==> src/rtl/shift_sequencer_if.sv <==
// shift_sequencer_if: bundles the command, shifter and result signals
// of shift_sequencer. The slave modport is the sequencer's view; the
// master modport is the view of whatever drives commands, provides the
// shifter result and consumes results.
interface shift_sequencer_if #(
    parameter int STEPS_W = 4
) ();
    // Command handshake
    logic               in_valid;
    logic               in_ready;
    logic [7:0]         in_data;
    logic [2:0]         in_amt;
    logic               in_dir;
    logic [STEPS_W-1:0] in_steps;

    // Downstream shifter operands and result
    logic [7:0]         sh_a;
    logic [2:0]         sh_amt;
    logic               sh_choice;
    logic [7:0]         sh_y;

    // Result handshake
    logic               out_valid;
    logic               out_ready;
    logic [7:0]         out_data;

    modport slave (
        input  in_valid, in_data, in_amt, in_dir, in_steps,
        output in_ready,
        output sh_a, sh_amt, sh_choice,
        input  sh_y,
        output out_valid, out_data,
        input  out_ready
    );

    modport master (
        output in_valid, in_data, in_amt, in_dir, in_steps,
        input  in_ready,
        input  sh_a, sh_amt, sh_choice,
        output sh_y,
        input  out_valid, out_data,
        output out_ready
    );
endinterface

==> src/rtl/shift_sequencer.sv <==
// shift_sequencer: accepts a (pattern, amount, direction, step count)
// command, applies the external 8-bit rotate unit to the pattern once
// every TICK_DIV cycles, feeding the result back, and presents the final
// pattern on a valid/ready result port.
// Optional feature: define SHIFT_SEQ_ABORT_EN to add the 'abort' input,
// which returns a running or finished sequence to IDLE.
module shift_sequencer #(
    parameter int TICK_DIV = 4,
    parameter int STEPS_W  = 4
) (
    input  logic                clk,
    input  logic                rst_n,
    shift_sequencer_if.slave    bus,
    output logic                busy
`ifdef SHIFT_SEQ_ABORT_EN
    ,
    input  logic                abort
`endif
);

    // Prescaler is at least one bit wide so TICK_DIV=1 still elaborates.
    localparam int PRE_W = (TICK_DIV > 1) ? $clog2(TICK_DIV) : 1;
    localparam logic [PRE_W-1:0] PRE_LAST = PRE_W'(TICK_DIV - 1);

    localparam logic [1:0] S_IDLE  = 2'd0;
    localparam logic [1:0] S_SHIFT = 2'd1;
    localparam logic [1:0] S_DONE  = 2'd2;

    logic [1:0]         r_state;
    logic [1:0]         w_state_next;
    logic [7:0]         r_cur;
    logic [2:0]         r_amt;
    logic               r_dir;
    logic [STEPS_W-1:0] r_remaining;
    logic [PRE_W-1:0]   r_pre;

    logic               w_accept;
    logic               w_tick;
    logic               w_last_step;
    logic               w_release;
    logic               w_abort;

    // A command is only taken while idle; in_valid elsewhere is ignored.
    assign w_accept    = bus.in_valid && (r_state == S_IDLE);
    // A step edge: the prescaler has counted a full TICK_DIV period.
    assign w_tick      = (r_state == S_SHIFT) && (r_pre == PRE_LAST);
    assign w_last_step = w_tick && (r_remaining == STEPS_W'(1));
    // out_ready only matters while a result is being offered.
    assign w_release   = (r_state == S_DONE) && bus.out_ready;

`ifdef SHIFT_SEQ_ABORT_EN
    // Abort has no effect in IDLE, so a coincident command is still taken.
    assign w_abort = abort && (r_state != S_IDLE);
`else
    assign w_abort = 1'b0;
`endif

    // Next-state selection; abort overrides any step or handshake.
    always_comb begin
        w_state_next = r_state;
        case (r_state)
            S_IDLE: begin
                if (w_accept) begin
                    w_state_next = (bus.in_steps == '0) ? S_DONE : S_SHIFT;
                end
            end
            S_SHIFT: begin
                if (w_last_step) begin
                    w_state_next = S_DONE;
                end
            end
            S_DONE: begin
                if (w_release) begin
                    w_state_next = S_IDLE;
                end
            end
            default: w_state_next = S_IDLE;
        endcase
        if (w_abort) begin
            w_state_next = S_IDLE;
        end
    end

    // State register.
    always_ff @(posedge clk or negedge rst_n) begin
        if (!rst_n) begin
            r_state <= S_IDLE;
        end else begin
            r_state <= w_state_next;
        end
    end

    // Command capture and per-step feedback of the shifter result.
    // An aborted step edge leaves the pattern as it was.
    always_ff @(posedge clk or negedge rst_n) begin
        if (!rst_n) begin
            r_cur       <= 8'h00;
            r_amt       <= 3'd0;
            r_dir       <= 1'b0;
            r_remaining <= '0;
        end else if (w_accept) begin
            r_cur       <= bus.in_data;
            r_amt       <= bus.in_amt;
            r_dir       <= bus.in_dir;
            r_remaining <= bus.in_steps;
        end else if (w_tick && !w_abort) begin
            r_cur       <= bus.sh_y;
            r_remaining <= r_remaining - STEPS_W'(1);
        end
    end

    // Step-rate prescaler: counts 0..TICK_DIV-1 while shifting.
    always_ff @(posedge clk or negedge rst_n) begin
        if (!rst_n) begin
            r_pre <= '0;
        end else if (w_accept || w_tick || (r_state != S_SHIFT)) begin
            r_pre <= '0;
        end else begin
            r_pre <= r_pre + PRE_W'(1);
        end
    end

    // All outputs come straight from registers or the state decode.
    assign bus.in_ready  = (r_state == S_IDLE);
    assign bus.out_valid = (r_state == S_DONE);
    assign bus.out_data  = r_cur;
    assign bus.sh_a      = r_cur;
    assign bus.sh_amt    = r_amt;
    assign bus.sh_choice = r_dir;
    assign busy          = (r_state != S_IDLE);

endmodule
==> src/flat_wrapper.sv <==
// flat-port wrapper written by rule: the top's interface ports become plain ports
module shift_sequencer_flat 
#(
    parameter int TICK_DIV = 4,
    parameter int STEPS_W  = 4
)
  (clk, rst_n, busy, bus_in_valid, bus_in_data, bus_in_amt, bus_in_dir, bus_in_steps, bus_in_ready, bus_sh_a, bus_sh_amt, bus_sh_choice, bus_sh_y, bus_out_valid, bus_out_data, bus_out_ready);
  shift_sequencer_if #(.STEPS_W(STEPS_W)) bus_i ();
  input  logic clk;
  input  logic rst_n;
  output logic busy;
  input wire logic [$bits(bus_i.in_valid)-1:0] bus_in_valid;
  input wire logic [$bits(bus_i.in_data)-1:0] bus_in_data;
  input wire logic [$bits(bus_i.in_amt)-1:0] bus_in_amt;
  input wire logic [$bits(bus_i.in_dir)-1:0] bus_in_dir;
  input wire logic [$bits(bus_i.in_steps)-1:0] bus_in_steps;
  output wire logic [$bits(bus_i.in_ready)-1:0] bus_in_ready;
  output wire logic [$bits(bus_i.sh_a)-1:0] bus_sh_a;
  output wire logic [$bits(bus_i.sh_amt)-1:0] bus_sh_amt;
  output wire logic [$bits(bus_i.sh_choice)-1:0] bus_sh_choice;
  input wire logic [$bits(bus_i.sh_y)-1:0] bus_sh_y;
  output wire logic [$bits(bus_i.out_valid)-1:0] bus_out_valid;
  output wire logic [$bits(bus_i.out_data)-1:0] bus_out_data;
  input wire logic [$bits(bus_i.out_ready)-1:0] bus_out_ready;
  assign bus_i.in_valid = bus_in_valid;
  assign bus_i.in_data = bus_in_data;
  assign bus_i.in_amt = bus_in_amt;
  assign bus_i.in_dir = bus_in_dir;
  assign bus_i.in_steps = bus_in_steps;
  assign bus_in_ready = bus_i.in_ready;
  assign bus_sh_a = bus_i.sh_a;
  assign bus_sh_amt = bus_i.sh_amt;
  assign bus_sh_choice = bus_i.sh_choice;
  assign bus_i.sh_y = bus_sh_y;
  assign bus_out_valid = bus_i.out_valid;
  assign bus_out_data = bus_i.out_data;
  assign bus_i.out_ready = bus_out_ready;
  shift_sequencer #(.TICK_DIV(TICK_DIV), .STEPS_W(STEPS_W)) u_core (.clk(clk), .rst_n(rst_n), .bus(bus_i), .busy(busy));
endmodule
==> config.mk <==
export PLATFORM = asap7
export DESIGN_NAME = shift_sequencer_flat
export DESIGN_NICKNAME = d
export VERILOG_FILES = /design/src/rtl/shift_sequencer_if.sv /design/src/rtl/shift_sequencer.sv /design/src/flat_wrapper.sv
export SDC_FILE = /design/constraint.sdc
export NUM_CORES = 1
export LEC_CHECK = 0
export BUFFER_PORTS_ARGS = -buffer_cell BUFx4_ASAP7_75t_R
export CAP_MARGIN = 10
export CORE_MARGIN = 2.5
export CORE_UTILIZATION = 45
export CORNER = TC
export DETAILED_ROUTE_END_ITERATION = 16
export HOLD_SLACK_MARGIN = 8.0
export PLACE_DENSITY_LB_ADDON = 0.25
export SLEW_MARGIN = 20
export SYNTH_ARGS = -nofsm -noshare
export SYNTH_HDL_FRONTEND = slang
export SYNTH_SLANG_ARGS = --single-unit
==> constraint.sdc <==
# times in ps, capacitances in fF
create_clock -name clk -period 210 [get_ports clk]
set_input_delay 31.5 -clock clk [delete_from_list [all_inputs] [get_ports clk]]
set_output_delay 31.5 -clock clk [all_outputs]
set_load 1 [all_outputs]
==> asap7_excerpts/config.mk <==
# Some lines of asap7/config.mk
# The design's config.mk overrides what is set with ?=.
export DONT_USE_CELLS          = *x1p*_ASAP7* *xp*_ASAP7*
export DONT_USE_CELLS          += SDF* ICG*
export MIN_ROUTING_LAYER       ?= M2
export MIN_CLK_ROUTING_LAYER   ?= M4
export MAX_ROUTING_LAYER       ?= M7
==> asap7_excerpts/tech.lef <==
# Some lines of asap7/lef/asap7_tech_1x_201209.lef
LAYER M2
  TYPE ROUTING ;
  DIRECTION HORIZONTAL ;
  WIDTH 0.018 ;
  PITCH 0.045 0.036 ;
END M2
LAYER M3
  TYPE ROUTING ;
  DIRECTION VERTICAL ;
  PITCH 0.036 ;
  WIDTH 0.018 ;
END M3
LAYER M4
  TYPE ROUTING ;
  DIRECTION HORIZONTAL ;
  PITCH 0.048 ;
  WIDTH 0.024 ;
END M4
LAYER M5
  TYPE ROUTING ;
  DIRECTION VERTICAL ;
  PITCH 0.048 ;
  WIDTH 0.024 ;
END M5
LAYER M6
  TYPE ROUTING ;
  DIRECTION HORIZONTAL ;
  PITCH 0.064 ;
  WIDTH 0.032 ;
END M6
LAYER M7
  TYPE ROUTING ;
  DIRECTION VERTICAL ;
  PITCH 0.064 ;
  WIDTH 0.032 ;
  TYPE ROUTING ;
  DIRECTION VERTICAL ;
END M7
# Some lines of asap7/lef/asap7sc7p5t_28_R_1x_220121a.lef
SITE asap7sc7p5t
  CLASS CORE ;
  SIZE 0.054 BY 0.270 ;
END asap7sc7p5t
==> asap7_excerpts/setRC.tcl <==
# Some lines of asap7/setRC.tcl
# Resistance in kohm and capacitance in fF, per um of wire. Final timing uses extracted values instead.
set_layer_rc -layer M2 -resistance 4.62311E-02 -capacitance 1.84542E-01
set_layer_rc -layer M3 -resistance 3.63251E-02 -capacitance 1.53955E-01
set_layer_rc -layer M4 -resistance 2.03083E-02 -capacitance 1.89434E-01
set_layer_rc -layer M5 -resistance 1.93005E-02 -capacitance 1.71593E-01
set_layer_rc -layer M6 -resistance 1.18619E-02 -capacitance 1.76146E-01
set_layer_rc -layer M7 -resistance 1.25311E-02 -capacitance 1.47030E-01
set_wire_rc -signal -resistance 3.23151E-02 -capacitance 1.73323E-01
set_wire_rc -clock -resistance 5.13971E-02 -capacitance 1.44549E-01
==> asap7_excerpts/cells.lib <==
/* Excerpt of the cell library that the flow read, with its values unchanged. It holds, for a
   selection of cell families, the type with the most instances after synthesis of run 1. Some cells
   of the worst setup path after layout of run 1 are included. Delay tables are given for some arcs
   of that path. Further tables are examples, with their first few index points only. Units and
   nominal conditions, the same in each file, are given once. Other cells, attributes and tables are
   omitted. */
/* asap7/lib/NLDM/asap7sc7p5t_AO_RVT_TT_nldm_211120.lib.gz */
library (asap7sc7p5t_AO_RVT_TT_nldm_211120) {
  delay_model : table_lookup;
  capacitive_load_unit (1,ff);
  leakage_power_unit : "1pW";
  time_unit : "1ps";
  voltage_unit : "1V";
  nom_temperature : 25;
  nom_voltage : 0.7;
  operating_conditions (PVT_0P7V_25C) {
    process : 1;
    temperature : 25;
    voltage : 0.7;
  }
  power_lut_template (power_template_7x7_x1) {
    variable_1 : input_transition_time;
    variable_2 : total_output_net_capacitance;
  }
  cell (AO21x1_ASAP7_75t_R) {
    area : 0.08748;
    leakage_power () {
      value : 121.333;
    }
    pin (Y) {
      direction : output;
      function : "(A1 * A2) + (B)";
      max_capacitance : 46.08;
      internal_power () {
        related_pin : "B";
        when : "(!A1 * !A2)";
        rise_power (power_template_7x7_x1) {
          index_1 ("5, 10");
          index_2 ("0.72, 1.44");
          values ( \
            "0.101072, 0.105126", \
            "0.096912, 0.100737" \
          );
        }
      }
    }
    pin (A1) {
      direction : input;
      capacitance : 0.556025;
      rise_capacitance : 0.556025;
      fall_capacitance : 0.547479;
    }
    pin (A2) {
      direction : input;
      capacitance : 0.57002;
      rise_capacitance : 0.57002;
      fall_capacitance : 0.56961;
    }
    pin (B) {
      direction : input;
      capacitance : 0.570737;
      rise_capacitance : 0.56451;
      fall_capacitance : 0.570737;
    }
  }
}
/* asap7/lib/NLDM/asap7sc7p5t_INVBUF_RVT_TT_nldm_220122.lib.gz */
library (asap7sc7p5t_INVBUF_RVT_TT_nldm_211120) {
  lu_table_template (delay_template_7x7_x1) {
    variable_1 : input_net_transition;
    variable_2 : total_output_net_capacitance;
  }
  cell (BUFx6f_ASAP7_75t_R) {
    area : 0.1458;
    pin (Y) {
      direction : output;
      function : "A";
      max_capacitance : 184.32;
      timing () {
        related_pin : "A";
        timing_sense : positive_unate;
        timing_type : combinational;
        cell_fall (delay_template_7x7_x1) {
          index_1 ("5, 10, 20, 40, 80, 160, 320");
          index_2 ("2.88, 5.76, 11.52, 23.04, 46.08, 92.16, 184.32");
          values ( \
            "15.8558, 18.1043, 21.8641, 28.5753, 41.4033, 66.7055, 117.228", \
            "17.6858, 19.9362, 23.7036, 30.4251, 43.2495, 68.5685, 119.083", \
            "21.2604, 23.4789, 27.2467, 33.9522, 46.7578, 72.028, 122.543", \
            "27.2737, 29.6023, 33.501, 40.2615, 53.0502, 78.4474, 128.971", \
            "35.5785, 38.1133, 42.1747, 49.1103, 61.9839, 87.2891, 137.748", \
            "46.8189, 49.6562, 54.0969, 61.3466, 74.2953, 99.6163, 150.213", \
            "62.2754, 65.5446, 70.569, 78.3292, 91.6669, 116.761, 167" \
          );
        }
      }
    }
    pin (A) {
      direction : input;
      capacitance : 1.20287;
      rise_capacitance : 1.20169;
      fall_capacitance : 1.20287;
    }
  }
  cell (INVx1_ASAP7_75t_R) {
    area : 0.04374;
    leakage_power () {
      value : 51.1588;
    }
    pin (Y) {
      direction : output;
      function : "!A";
      max_capacitance : 46.08;
    }
    pin (A) {
      direction : input;
      capacitance : 0.619928;
      rise_capacitance : 0.619928;
      fall_capacitance : 0.619647;
    }
  }
}
/* asap7/lib/NLDM/asap7sc7p5t_SEQ_RVT_TT_nldm_220123.lib */
library (asap7sc7p5t_SEQ_RVT_TT_nldm_220123) {
  power_lut_template (passive_power_template_7x1) {
    variable_1 : input_transition_time;
  }
  cell (DFFASRHQNx1_ASAP7_75t_R) {
    area : 0.37908;
    leakage_power () {
      value : 288.555;
    }
    pin (QN) {
      direction : output;
      function : "IQN";
      max_capacitance : 46.08;
    }
    pin (CLK) {
      direction : input;
      capacitance : 0.462899;
      rise_capacitance : 0.462899;
      fall_capacitance : 0.461096;
      internal_power () {
        when : "(!D * !RESETN * !SETN * !QN)";
        rise_power (passive_power_template_7x1) {
          index_1 ("5, 10");
          values ( \
            "0.267014, 0.264108" \
          );
        }
      }
    }
    pin (D) {
      direction : input;
      capacitance : 0.561679;
      rise_capacitance : 0.561679;
      fall_capacitance : 0.558755;
    }
    pin (RESETN) {
      direction : input;
      capacitance : 0.73979;
      rise_capacitance : 0.73979;
      fall_capacitance : 0.737324;
    }
    pin (SETN) {
      direction : input;
      capacitance : 1.07945;
      rise_capacitance : 1.07724;
      fall_capacitance : 1.07945;
    }
    ff (IQN,IQNN) {
      clear : "!SETN";
      clocked_on : "CLK";
      next_state : "!D";
      preset : "!RESETN";
    }
  }
}
/* asap7/lib/NLDM/asap7sc7p5t_SIMPLE_RVT_TT_nldm_211120.lib.gz */
library (asap7sc7p5t_SIMPLE_RVT_TT_nldm_211120) {
  lu_table_template (delay_template_7x7_x1) {
    variable_1 : input_net_transition;
    variable_2 : total_output_net_capacitance;
  }
  cell (AND2x2_ASAP7_75t_R) {
    area : 0.08748;
    leakage_power () {
      value : 149.786;
    }
    pin (Y) {
      direction : output;
      function : "(A * B)";
      max_capacitance : 92.16;
    }
    pin (A) {
      direction : input;
      capacitance : 0.483326;
      rise_capacitance : 0.483326;
      fall_capacitance : 0.470103;
    }
    pin (B) {
      direction : input;
      capacitance : 0.526322;
      rise_capacitance : 0.526025;
      fall_capacitance : 0.526322;
    }
  }
  cell (NAND2x1_ASAP7_75t_R) {
    area : 0.08748;
    leakage_power () {
      value : 91.2355;
    }
    pin (Y) {
      direction : output;
      function : "(!A) + (!B)";
      max_capacitance : 46.08;
    }
    pin (A) {
      direction : input;
      capacitance : 0.990183;
      rise_capacitance : 0.990183;
      fall_capacitance : 0.953971;
    }
    pin (B) {
      direction : input;
      capacitance : 0.990331;
      rise_capacitance : 0.988843;
      fall_capacitance : 0.990331;
    }
  }
  cell (OR3x1_ASAP7_75t_R) {
    area : 0.08748;
    pin (Y) {
      direction : output;
      function : "(A) + (B) + (C)";
      max_capacitance : 46.08;
      timing () {
        related_pin : "A";
        timing_sense : positive_unate;
        timing_type : combinational;
        cell_fall (delay_template_7x7_x1) {
          index_1 ("5, 10, 20, 40, 80, 160, 320");
          index_2 ("0.72, 1.44, 2.88, 5.76, 11.52, 23.04, 46.08");
          values ( \
            "25.7458, 29.3404, 35.2803, 45.5561, 64.7056, 102.143, 176.808", \
            "26.7856, 30.3813, 36.3023, 46.604, 65.7187, 103.179, 177.828", \
            "29.6559, 33.2429, 39.1567, 49.4658, 68.614, 106.062, 180.722", \
            "35.1281, 38.7962, 44.7739, 55.0552, 74.2353, 111.694, 186.353", \
            "43.2963, 47.0516, 53.1983, 63.8639, 83.2008, 120.714, 195.362", \
            "55.0486, 59.0514, 65.3853, 75.8466, 95.5756, 133.269, 208.129", \
            "72.1277, 76.5694, 83.3569, 94.335, 113.851, 151.605, 226.904" \
          );
        }
      }
    }
    pin (A) {
      direction : input;
      capacitance : 0.591509;
      rise_capacitance : 0.591509;
      fall_capacitance : 0.589412;
    }
    pin (B) {
      direction : input;
      capacitance : 0.553062;
      rise_capacitance : 0.541743;
      fall_capacitance : 0.553062;
    }
    pin (C) {
      direction : input;
      capacitance : 0.553348;
      rise_capacitance : 0.540973;
      fall_capacitance : 0.553348;
    }
  }
}
## Word level (Yosys, flattened, before mapping)

Cells that the tools add are included.

| word-level totals | value |
|---|---|
| flip-flop bits (word level) | 20 |
| memories | 0 |
| memory bits (read-only) | 0 |
| RAM bits | 0 |
| bits in latches | 0 |
| output and inout port bits | 23 |

| cells by class | value |
|---|---|
| reduce and logical (&&, ||, !) cells | 11 |
| divide/modulo/power cells | 0 |
| muxes and demuxes | 10 |
| equality and inequality tests | 8 |
| magnitude comparators | 0 |
| shift-type cells | 0 |
| multiply operators | 0 |
| bitwise operators | 0 |
| add/subtract/negate cells | 2 |

Operators with widths:

| operator | number |
|---|---|
| $mux W8 | 2 |
| $mux W2 | 5 |
| $mux W4 | 2 |
| $ne A2 B1 Y1 const B | 4 |
| $pmux W2 S3 | 1 |
| $eq A2 B2 Y1 const B | 2 |
| $eq A4 B1 Y1 const B | 1 |
| $logic_and A1 B1 Y1 | 4 |
| $logic_not A4 Y1 | 1 |
| $reduce_bool A2 Y1 | 2 |
| $sub A4 B1 Y4 const B | 1 |
| $reduce_and A3 Y1 | 1 |
| $add A2 B1 Y2 const B | 1 |
| $eq A2 B1 Y1 const B | 1 |
| $logic_not A2 Y1 | 1 |
| $logic_or A1 B1 Y1 | 2 |

## Depth between registers and ports, before layout

Gate-level depths: netlist of run 1.

| logic depth | value |
|---|---|
| depth in word-level cells | 5 |
| mapped depth | 7 |

## Least setup slack after synthesis of run 1

Ideal clock, no wire load.

| path | value |
|---|---|
| path kind | flip-flop to flip-flop |
| start point | register u_core.r_state[0] |
| end point | register u_core.r_cur[6], in the netlist u_core.bus.out_data[6] |
| slack | -17.4 ps |
| setup time | 18.8 ps |
| cell stages (with the launch flop) | 8 |
| data arrival time | 208.6 ps |
| path buffers | 3 |
| clock period less this slack | 227.4 ps |
| cell sequence | DFFASRHQNx1 -> BUFx6f -> OR3x1 -> AO21x1 -> BUFx6f -> BUFx6f -> NAND2x1 -> OA21x2 |

| between the ends | value |
|---|---|
| longest elaborated chain between the ends | 3 |
| elaborated cells between the ends (all ways) | 6 |

RTL lines:

| element | line | text |
|---|---|---|
| from (decl) | shift_sequencer.sv:29 | `logic [1:0] r_state;` |
| from (signal assigned) | shift_sequencer.sv:89 | `r_state <= w_state_next;` |
| $eq A2 B1 Y1 or $logic_not A2 Y1 (tied branches) | shift_sequencer.sv:46, shift_sequencer.sv:44 |  |
| $logic_and A1 B1 Y1, on equally long branches | shift_sequencer.sv:46, shift_sequencer.sv:44 |  |
| $reduce_bool A2 Y1 (no source line) or $mux W8 (tied branches) | - |  |
| to (signal assigned) | shift_sequencer.sv:102 | `r_cur <= bus.in_data;` |
| to (signal assigned) | shift_sequencer.sv:107 | `r_cur <= bus.sh_y;` |
| to (decl) | shift_sequencer.sv:31 | `logic [7:0] r_cur;` |

Several ways; a longest one is shown, not always the timed one.
A chain may end at the register's enable or synchronous reset.

## Worst setup path after layout of run 1

| path | value |
|---|---|
| start point | register u_core.r_state[0] |
| end point | register u_core.r_cur[7], in the netlist u_core.bus.out_data[7] |

The elaborated chain is that of the path after synthesis.

## Cells and area after synthesis of run 1, for the excerpt's cell types

Cells by type:

| cell | number | area (µm²) |
|---|---|---|
| DFFASRHQNx1 | 20 | 7.582 |
| INVx1 | 17 | 0.744 |
| AO21x1 | 14 | 1.225 |
| AND2x2 | 12 | 1.050 |
| NAND2x1 | 11 | 0.962 |
| BUFx6f | 3 | 0.437 |
| OR3x1 | 3 | 0.262 |
| types not in the excerpt (19) | 46 | 4.782 |
| all cells | 126 | 17.044 |

## Slew, load and delay along the final worst setup path of run 1

Loads are pin plus wire capacitance. Wire resistance can move a delay away from a plain table lookup.

| start of the path | value |
|---|---|
| path kind | flip-flop to flip-flop |
| launch clock arrival | 48.4 ps |

Arcs:

| cell | pins | edges | wire delay to the input (ps) | slew at the input (ps) | fanout | output load (fF) | arc delay (ps) | arrival at the output (ps) |
|---|---|---|---|---|---|---|---|---|
| DFFASRHQNx1 | CLK to QN | rise to fall | 0.0 | 38.5 | 2 | 2.17 | 73.0 | 121.4 |
| BUFx3 | A to Y | fall to fall | 0.2 | 33.8 | 2 | 1.48 | 26.3 | 147.9 |
| OR3x1 | A to Y | fall to fall | 0.1 | 8.9 | 1 | 0.57 | 25.8 | 173.8 |
| AO21x2 | A1 to Y | fall to fall | 0.0 | 11.2 | 3 | 3.51 | 30.7 | 204.5 |
| BUFx6f | A to Y | fall to fall | 0.4 | 18.7 | 7 | 9.18 | 24.7 | 229.6 |
| NAND2x1 | B to Y | fall to rise | 1.3 | 16.7 | 1 | 0.74 | 12.4 | 243.3 |
| OA21x2 | B to Y | rise to rise | 0.1 | 18.0 | 1 | 0.66 | 22.8 | 266.1 |

| at the end point | value |
|---|---|
| data arrival time | 266.2 ps |
| required time | 243.1 ps |
| slack | -23.0 ps |

==> reports/summary.txt, run 1 <==
status: complete, but fails checks
failing checks: negative setup slack
clock skew: 4.547 ps
crit path time final: 233.0 ps
Hold Violations, Final: 0
DR vias: 1450
DR iter-0 viols: 19
worst r2r path cells: 6
CTS buffer count: 3
DP HPWL: 376.1 um
Design Power: 0.0001737 W
GRT Residual Overflow: 0
slowest stage delay, CP: 73 ps
RePlAce Congestion: 0.5064
fmax: 4.291 GHz
setup tns final: -355.7 ps
Routed Antenna Nets: 0
worst-skew pair later-pin latency: 48 ps
register area: 7.582 um^2
Worst path depth: 6
Die Y: 11.15 um
Top delay family on crit path: flip-flops
initial core utilization: 47.02%
Nets: 240
Bufs on Longest Clock Path: 2
number of global-route vias before repair: 1430
H-tree Lvls: 1
Clock transition at path regs: 39 ps
drt total wl: 468 um
commonest non-fill, non-tap cells in the layout: 48 x BUFx4, 20 x DFFASRHQNx1, 20 x TIEHIx1, 16 x INVx1
MaxCap Viol Count: 0
WP buf/inv: 2
Tightest Pin Transition: 90.71 ps
Slew Viols, Final: 0
post-synth cell types: 26
Mapped Cells: 126
Synthesis Warnings: 1
crit path max fanout: 7
I/O pin count: 51
WHS Path Cells: 2
Hold Slack: 12.74 ps
Crit path required time: 243 ps
critical path capture point type: flip-flop
Row Count: 22
fin crit share: 111.0%
root buffer cell: BUFx2
Cell Chain, Critical Path: BUFx3 > OR3x1 > AO21x2 > BUFx6f > NAND2x1 > OA21x2
overall fraction of global-route tracks in use: 4.678%
Ant. Diodes: 0
Die ar.: 124.4 um^2
DRC viols: 0
DR WL/cell: 1.835 um
fraction of the yosys area taken by sequential cells: 44.48%
synthesis-to-finish area growth: 55.18%
Slowest-stage cell, CP: DFFASRHQNx1
Hold Path Origin: bus_in_steps[1]
mapped cell area: 17.04 um^2
global-route wire length before repair: 738 um
Worst IR Drop VDD: 0.002900 V
area of the multi-input gates: 7.494 um^2
final setup margin: -23.04 ps
Worst Setup Start Kind: flip-flop
setup violators final: 20
most common library cell in the layout ignoring fill and taps: BUFx4
Die W: 11.15 um
leakage: 27.47 nW
TritonRoute pass-1 iters: 2
Min-Delay Path Class: input port to flip-flop
Clock Sinks: 20
CTS tree: built
largest net degree at the start of global routing: 21
max_slew headroom: 71.65%
Worst EP arrival: 266 ps
fraction of layout cells with a size suffix above 1: 54.50%
RSZ-0062 raised after global routing: yes
power density over the cells: 6569 nW/um^2
crit path kind: flip-flop to flip-flop
Seq cells post-synth: 20
Core Area: 36.25 um^2
Avg Synthesized Cell Area: 0.1353 um^2
R2R Path Start: u_core.r_state[0]
# port buffers: 50
Vias/cell: 5.686
CP startpoint: u_core.r_state[0]
Fillers: 190
## final cells by class
type,instances,area share (%)
Inverter,18,3.363
Timing Repair Buffer,77,30.37
Clock inverter,1,0.2756
Tap cell,44,4.851
Sequential cell,20,28.67
Clock buffer,3,0.8269
Multi-Input combinational cell,72,28.34
Tie cell,20,3.308
## path summary, 6_finish.rpt
path                                                to  slack [ps]
worst max-delay path            u_core.bus.out_data[7]         -23
worst min-delay path             u_core.r_remaining[1]          13
worst max register to register  u_core.bus.out_data[7]         -23
worst min register to register  u_core.bus.out_data[1]          66
max in group asynchronous              u_core.r_pre[1]         159
min in group asynchronous       u_core.bus.out_data[2]          22
## repair_timing
item                                    4_1_cts  5_1_grt
pin swaps                                    16        4
hold buffers                                  2        0
resized for setup                            19        2
setup buffers                                 9        0
hold endpoints to repair                     20        0
endpoints found under the setup margin       18       20
cloned                                        1        0
## metal layers
metal | GRT usage [%] | wire length (um) | up-vias
M1 | - | - | 552
M2 | 8.876 | 155 | 765
M3 | 9.147 | 216 | 101
M4 | 2.437 | 55 | 32
M5 | 2.424 | 42 | 0
M6 | 0 | 0 | 0
M7 | 0 | 0 | -
## cells by family after synthesis
family | Yosys count | synth area share [%]
and+or+nand+nor | 38 | 20.62
xor gates and xnor gates | 3 | 2.823
AOI/OAI and AO/OA | 31 | 18.56
buffers and inverters | 33 | 13.26
DFF | 20 | 44.48
other | 1 | 0.2566
## registers in the layout, summed over array words and instances (netlist names)
name                  count
u_core.bus.out_data       8
u_core.bus.sh_choice      1
u_core.r_state            2
u_core.bus.sh_amt         3
u_core.r_pre              2
u_core.r_remaining        4
## cell usage after synthesis
library cell	count	area share, %
INVx1	17	4.4
INVx6	1	0.68
BUFx4f	1	0.68
OA211x2	1	0.68
TIEHIx1	1	0.26
AO221x1	1	0.86
NOR2x1	2	1.0
AO21x2	1	0.60
AO32x1	4	2.7
AOI211x1	1	1.0
AND5x1	2	1.4
DFFASRHQNx1	20	44
OR4x1	1	0.60
NAND2x1	11	5.6
AOI21x1	1	0.68
AO21x1	14	7.2
NAND2x2	2	1.7
OA21x2	8	4.8
BUFx2	8	3.4
AND3x1	5	2.6
BUFx6f	3	2.6
XOR2x2	1	0.94
XNOR2x2	2	1.9
OR3x1	3	1.5
BUFx3	3	1.5
AND2x2	12	6.2
## power breakdown
group	internal, W	total (W)	switching [W]	leakage [nW]
registers	0.0000792	0.0000808	0.00000166	3.35
clock network	0.0000169	0.0000551	0.0000382	0.281
logic	0.0000238	0.0000378	0.0000140	23.8
## stage by stage
stage	util (%)	setup slack, ps	cells	cell area (um^2)
final	72.97	-23.04	255	26.45
after global placement	67.18	-7.221	239	24.35
after global routing	72.97	-25.89	255	26.45
after floorplan	-	-13.87	145	18.05
after CTS	72.73	-19.18	255	26.36
after detailed placement	67.18	-11.11	239	24.35
Note: power is estimated with default switching activity, not from simulation.
==> run 2: changes to the inputs <==
--- a/config.mk
+++ b/config.mk
@@ -13,6 +13,7 @@
 export DETAILED_ROUTE_END_ITERATION = 16
 export HOLD_SLACK_MARGIN = 8.0
 export PLACE_DENSITY_LB_ADDON = 0.25
+export REMOVE_ABC_BUFFERS = 1
 export SLEW_MARGIN = 20
 export SYNTH_ARGS = -nofsm -noshare
 export SYNTH_HDL_FRONTEND = slang
==> constraint.sdc (replaced) <==
# times in ps, capacitances in fF
create_clock -name clk -period 205 [get_ports clk]
set_input_delay 30.75 -clock clk [delete_from_list [all_inputs] [get_ports clk]]
set_output_delay 30.75 -clock clk [all_outputs]
set_load 1 [all_outputs]
==> reports/summary.txt, run 2 (same netlist as run 1, synthesis figures left out) <==
Cell Chain, Critical Path: BUFx3 > NAND2x2 > INVx6 > BUFx6f > BUFx6f
MaxCap Viol Count: 0 (unchanged)
Hold EP: u_core.r_remaining[1]
Ant. Diodes: 0 (unchanged)
Routed Antenna Nets: 0 (unchanged)
fin crit share: 115.7%
root buffer cell: BUFx2
Worst path depth: 5 (-1)
synthesis-to-finish area growth: 63.39%
failing checks: negative setup slack
Worst EP arrival: 207 ps (-60 ps)
Top cell by count, worst path: BUFx6f
Die Y: 11.15 um (unchanged)
number of global-route vias before repair: 1500 (+4.9%)
global-route wire length before repair: 752 um (+1.9%)
status: complete, but fails checks
crit path max fanout: 3 (-4)
Vias/cell: 5.939 (+4.4%)
area of the multi-input gates: 8.413 um^2 (+12%)
fraction of layout cells with a size suffix above 1: 59.45% (+4.9 points)
Slowest-stage cell, CP: DFFASRHQNx1
Fillers: 177 (-6.8%)
Clock Sinks: 20 (unchanged)
most common library cell in the layout ignoring fill and taps: BUFx4
final setup margin: -32.27 ps (-9.232 ps)
Min-Delay Path Class: input port to flip-flop
Slew Viols, Final: 0 (unchanged)
Crit path required time: 174 ps (-69 ps)
drt total wl: 509 um (+8.8%)
Critical R2R Capture: u_core.bus.out_data[4]
Worst Setup Start Kind: flip-flop
commonest non-fill, non-tap cells in the layout: 48 x BUFx4, 20 x DFFASRHQNx1, 20 x TIEHIx1, 19 x BUFx3, 16 x INVx1
setup violators final: 20 (unchanged)
I/O pin count: 51 (unchanged)
Die W: 11.15 um (unchanged)
worst r2r path cells: 6 (unchanged)
Bufs on Longest Clock Path: 2 (unchanged)
setup tns final: -472.3 ps (-116.7 ps)
GRT Residual Overflow: 0 (unchanged)
slack of the worst reg-to-reg path: -32 ps (-9 ps)
fmax: 4.215 GHz
H-tree Lvls: 1 (unchanged)
Design Power: 0.0001733 W (-0.26%)
M4 WL post-DR: 62 um (+13%)
CTS buffer count: 3 (unchanged)
DR WL M3: 247 um (+14%)
crit path time final: 237.3 ps
Tightest Pin Transition: 92.25 ps (+1.538 ps)
CTS tree: built
critical path capture point type: output pin
clock skew: 4.500 ps (-0.04674 ps)
Hold Violations, Final: 0 (unchanged)
Worst IR Drop VDD: 0.002755 V (-5.0%)
DP HPWL: 375.3 um (-0.21%)
DR iter-0 viols: 19 (unchanged)
# port buffers: 50 (unchanged)
DR WL/cell: 1.950 um (+6.3%)
WHS Path Cells: 2 (unchanged)
DR vias: 1550 (+6.9%)
R2R Path Start: u_core.r_state[0]
Core Area: 36.25 um^2 (unchanged)
max_slew headroom: 71.17% (-0.48 points)
Hold Path Origin: bus_in_steps[1]
overall fraction of global-route tracks in use: 4.800% (+0.12 points)
Die ar.: 124.4 um^2 (unchanged)
leakage: 30.01 nW (+9.3%)
Top delay family on crit path: flip-flops
Row Count: 22 (unchanged)
TritonRoute pass-1 iters: 2 (unchanged)
crit path kind: flip-flop to output pin
DRC viols: 0 (unchanged)
register area: 7.582 um^2 (unchanged)
RSZ-0062 raised after global routing: yes
worst-skew pair later-pin latency: 47 ps (-2 ps)
largest net degree at the start of global routing: 21 (unchanged)
initial core utilization: 47.02% (unchanged)
RePlAce Congestion: 0.4816 (-4.9%)
Nets: 247 (+2.9%)
Clock transition at path regs: 32 ps (-6 ps)
max reg flops: 8 (unchanged)
WL M2: 143 um (-7.7%)
power density over the cells: 6223 nW/um^2 (-5.3%)
WP buf/inv: 4 (+2)
slowest stage delay, CP: 72 ps (about the same)
-- run 2: worst max-delay path by stage --
stage	slack, ps	startpoint	end
after CTS	-31	u_core.r_state[0]	bus_in_ready
after global placement	-11	u_core.r_state[0]	u_core.r_remaining[2]
final	-32	u_core.r_state[0]	bus_in_ready
after floorplan	-62	u_core.r_state[1]	u_core.r_remaining[3]
after detailed placement	-17	u_core.r_state[0]	u_core.r_remaining[2]
after global routing	-40	u_core.r_state[1]	bus_in_ready
-- run 2: through the flow --
stage | instances | hold slack [ps] | util, % | area, um^2 | setup slack, ps
after floorplan | 130 | 9.587 | - | 16.48 | -62.18
final | 261 | 15.30 | 76.83 | 27.85 | -32.27
after detailed placement | 241 | 41.10 | 67.50 | 24.47 | -16.95
after CTS | 256 | 15.92 | 73.89 | 26.78 | -31.03
after global routing | 261 | 13.41 | 76.83 | 27.85 | -40.27
after global placement | 241 | 40.74 | 67.50 | 24.47 | -11.00
-- run 2: layout make-up --
cell class                      instances  share of cell area, %
Timing Repair Buffer                   82                  30.79
Multi-Input combinational cell         74                  30.21
Tie cell                               20                  3.141
Sequential cell                        20                  27.23
Inverter                               18                  3.246
Tap cell                               44                  4.607
Clock buffer                            3                 0.7853
-- run 2: what timing repair did --
action / 4_1_cts / 5_1_grt
pin swaps: 12 / 13
setup buffers: 9 / 4
endpoints found under the hold margin: 20 / 0
hold buffers: 2 / 0
endpoints found under the setup margin: 20 / 21
gates cloned: 2 / 1
resized for setup: 26 / 11
-- run 2: power by group --
| group | switching (W) | total (W) | internal (W) | leakage [nW] |
|---|---|---|---|---|
| combinational | 0.0000151 | 0.0000403 | 0.0000252 | 26.5 |
| sequential | 0.00000230 | 0.0000836 | 0.0000813 | 3.35 |
| clock | 0.0000341 | 0.0000494 | 0.0000153 | 0.205 |
| total | 0.0000515 | 0.000173 | 0.000122 | 30.0 |
-- run 2: layer usage --
| layer | global-route usage [%] | part of all wire [%] |
|---|---|---|
| M6 | 0 | 0 |
| M7 | 0 | 0 |
| M4 | 2.632 | 12 |
| M5 | 3.386 | 11 |
| M3 | 9.467 | 49 |
| M2 | 8.118 | 28 |
-- run 2: worst register-to-register path, stage delays in order, from the launching register on --
cell         delay [ps]
DFFASRHQNx1          72
BUFx3                26
OR3x1                29
AO21x2               30
BUFx6f               28
NAND2x1              16
OA21x2               23
==> run 3: changes to the inputs <==
--- a/config.mk
+++ b/config.mk
@@ -7,12 +7,13 @@
 export LEC_CHECK = 0
 export BUFFER_PORTS_ARGS = -buffer_cell BUFx4_ASAP7_75t_R
 export CAP_MARGIN = 10
+export CORE_ASPECT_RATIO = 1.75
 export CORE_MARGIN = 2.5
 export CORE_UTILIZATION = 45
 export CORNER = TC
 export DETAILED_ROUTE_END_ITERATION = 16
 export HOLD_SLACK_MARGIN = 8.0
-export PLACE_DENSITY_LB_ADDON = 0.25
+export PLACE_DENSITY = 0.77
 export REMOVE_ABC_BUFFERS = 1
 export SLEW_MARGIN = 20
 export SYNTH_ARGS = -nofsm -noshare
==> reports/summary.txt, run 3 (same netlist as run 1, synthesis figures left out) <==
Cell Chain, Critical Path: BUFx3 > INVx3 > BUFx6f > AND2x4 > BUFx6f
number of global-route vias before repair: 1587 (+5.8%)
max reg flops: 8 (unchanged)
Min-Delay Path Class: input port to flip-flop
crit path max fanout: 3 (unchanged)
Clock transition at path regs: 35 ps (+3 ps)
DR WL M3: 243 um (-1.6%)
crit path kind: flip-flop to output pin
Worst IR Drop VDD: 0.003652 V (+33%)
Slowest-stage cell, CP: DFFASRHQNx1
TritonRoute pass-1 iters: 3 (+1)
GRT Residual Overflow: 0 (unchanged)
initial core utilization: 47.42% (+0.40 points)
failing checks: negative setup slack
slowest stage delay, CP: 76 ps (+4 ps)
root buffer cell: BUFx2
DR WL/cell: 1.812 um (-7.1%)
# port buffers: 50 (unchanged)
MaxCap Viol Count: 0 (unchanged)
Slew Viols, Final: 0 (unchanged)
M4 WL post-DR: 59 um (-4.8%)
area post-placement: 25.14 um^2 (+2.7%)
most common library cell in the layout ignoring fill and taps: BUFx4
crit path time final: 241.3 ps (+4.005 ps)
commonest non-fill, non-tap cells in the layout: 47 x BUFx4, 20 x BUFx3, 20 x DFFASRHQNx1, 20 x TIEHIx1, 15 x INVx1
drt total wl: 500 um (-1.8%)
setup tns final: -491.6 ps (-19.28 ps)
RePlAce Congestion: 0.5213 (+8.2%)
R2R Path Start: u_core.r_state[0]
CTS buffer count: 3 (unchanged)
H-tree Lvls: 1 (unchanged)
power density over the cells: 6767 nW/um^2 (+8.7%)
Worst Setup EP: bus_out_valid
Crit path required time: 174 ps (about the same)
Row Count: 29 (+32%)
WL M2: 140 um (-2.1%)
DP HPWL: 396.8 um (+5.7%)
Worst EP arrival: 211 ps (+4 ps)
Hold Slack: 13.31 ps (-1.991 ps)
Die W: 9.652 um (-13%)
largest net degree at the start of global routing: 21 (unchanged)
RSZ-0062 raised after global routing: yes
global-route wire length before repair: 788 um (+4.8%)
worst-skew pair later-pin latency: 47 ps (about the same)
fin crit share: 117.7% (+2.0 points)
fmax: 4.145 GHz (-1.7%)
Critical R2R Capture: u_core.bus.out_data[4]
overall fraction of global-route tracks in use: 4.874% (+0.074 points)
Worst Setup Start Kind: flip-flop
Routed Antenna Nets: 0 (unchanged)
Die Y: 13.14 um (+18%)
setup violators final: 20 (unchanged)
Fillers: 187 (+5.6%)
Ant. Diodes: 0 (unchanged)
DRC viols: 0 (unchanged)
leakage: 29.77 nW (-0.81%)
Die ar.: 126.8 um^2 (+1.9%)
clock skew: 4.988 ps (+0.4881 ps)
DP Worst Slack: -20.38 ps (-3.426 ps)
Nets: 247 (unchanged)
area of the multi-input gates: 7.611 um^2 (-9.5%)
critical path capture point type: output pin
Tightest Pin Transition: 87.99 ps (-4.254 ps)
slack of the worst reg-to-reg path: -35 ps (-4 ps)
status: complete, but fails checks
Core Area: 35.94 um^2 (-0.84%)
Vias/cell: 5.348 (-9.9%)
Clock Sinks: 20 (unchanged)
final setup margin: -36.28 ps (-4.005 ps)
CP startpoint: u_core.r_state[1]
I/O pin count: 51 (unchanged)
CTS tree: built
Top cell by count, worst path: BUFx6f
max_slew headroom: 72.50% (+1.3 points)
synthesis-to-finish area growth: 63.05%
Bufs on Longest Clock Path: 2 (unchanged)
DR iter-0 viols: 26 (+7)
worst r2r path cells: 6 (unchanged)
design area: 27.79 um^2 (-0.21%)
Hold Violations, Final: 0 (unchanged)
register area: 7.582 um^2 (unchanged)
DR vias: 1476 (-4.8%)
fraction of layout cells with a size suffix above 1: 55.50% (-3.9 points)
==> run 3: cell types whose count changed in the layout (fill, tap and decap cells not counted), moves of 2 or more <==
cell	before	now
AND3x4	2	0
BUFx6f	12	14
NAND2x1	3	11
NAND2x2	11	3
==> run 3: critical path, delay by kind of cell (launching register included) <==
kind,cells,cell delay (ps)
flops,1,76
simple gates,1,18
buf+inv,4,69
==> run 3: stage by stage <==
| step | instances | power (W) | utilization [%] |
|---|---|---|---|
| 2_1_floorplan | 130 | 0.00009680 | - |
| 3_3_place_gp | 256 | 0.0001235 | 69.94 |
| 3_5_place_dp | 256 | 0.0001238 | 69.94 |
| 4_1_cts | 276 | 0.0001893 | 77.12 |
| 5_1_grt | 276 | 0.0001949 | 77.32 |
| 6_report | 276 | 0.0001881 | 77.32 |
==> run 3: worst min path at each step <==
stage	startpoint	to	cells after the start
detailed placement	rst_n	u_core.bus.out_data[2]	1
finish	bus_out_ready	u_core.r_state[1]	3
global route	bus_in_steps[1]	u_core.r_remaining[1]	2
global placement	rst_n	u_core.bus.out_data[2]	1
CTS	bus_in_steps[1]	u_core.r_remaining[1]	2
floorplan	rst_n	u_core.bus.out_data[0]	0
==> run 3: cell type report <==
| class | count | share of cell area, % |
|---|---|---|
| Tap cell | 58 | 6.086 |
| Clock buffer | 4 | 1.417 |
| Tie cell | 20 | 3.148 |
| Sequential cell | 20 | 27.28 |
| Multi-Input combinational cell | 73 | 27.39 |
| Timing Repair Buffer | 83 | 31.43 |
| Inverter | 18 | 3.253 |
==> run 3: layer usage <==
metal / vias up / track usage (%) / share of wire [%]
M1: 567 / - / -
M2: 770 / 8.089 / 28
M3: 93 / 9.771 / 49
M4: 40 / 2.573 / 12
M5: 6 / 3.375 / 11
M6: 0 / 0 / 0
M7: - / 0 / 0
==> run 3: timing repair <==
| action | CTS | global route |
|---|---|---|
| hold endpoints to repair | 20 | 0 |
| gates cloned | 2 | 0 |
| hold buffers | 2 | 0 |
| setup buffers | 12 | 1 |
| pin swaps | 8 | 2 |
| resized for setup | 23 | 4 |
| endpoints found under the setup margin | 19 | 21 |
==> run 3: power breakdown <==
group | switching, W | leakage [nW] | internal [W]
Clock | 0.0000348 | 0.443 | 0.0000314
Sequential | 0.00000163 | 3.35 | 0.0000812
Combinational | 0.0000145 | 26.0 | 0.0000244
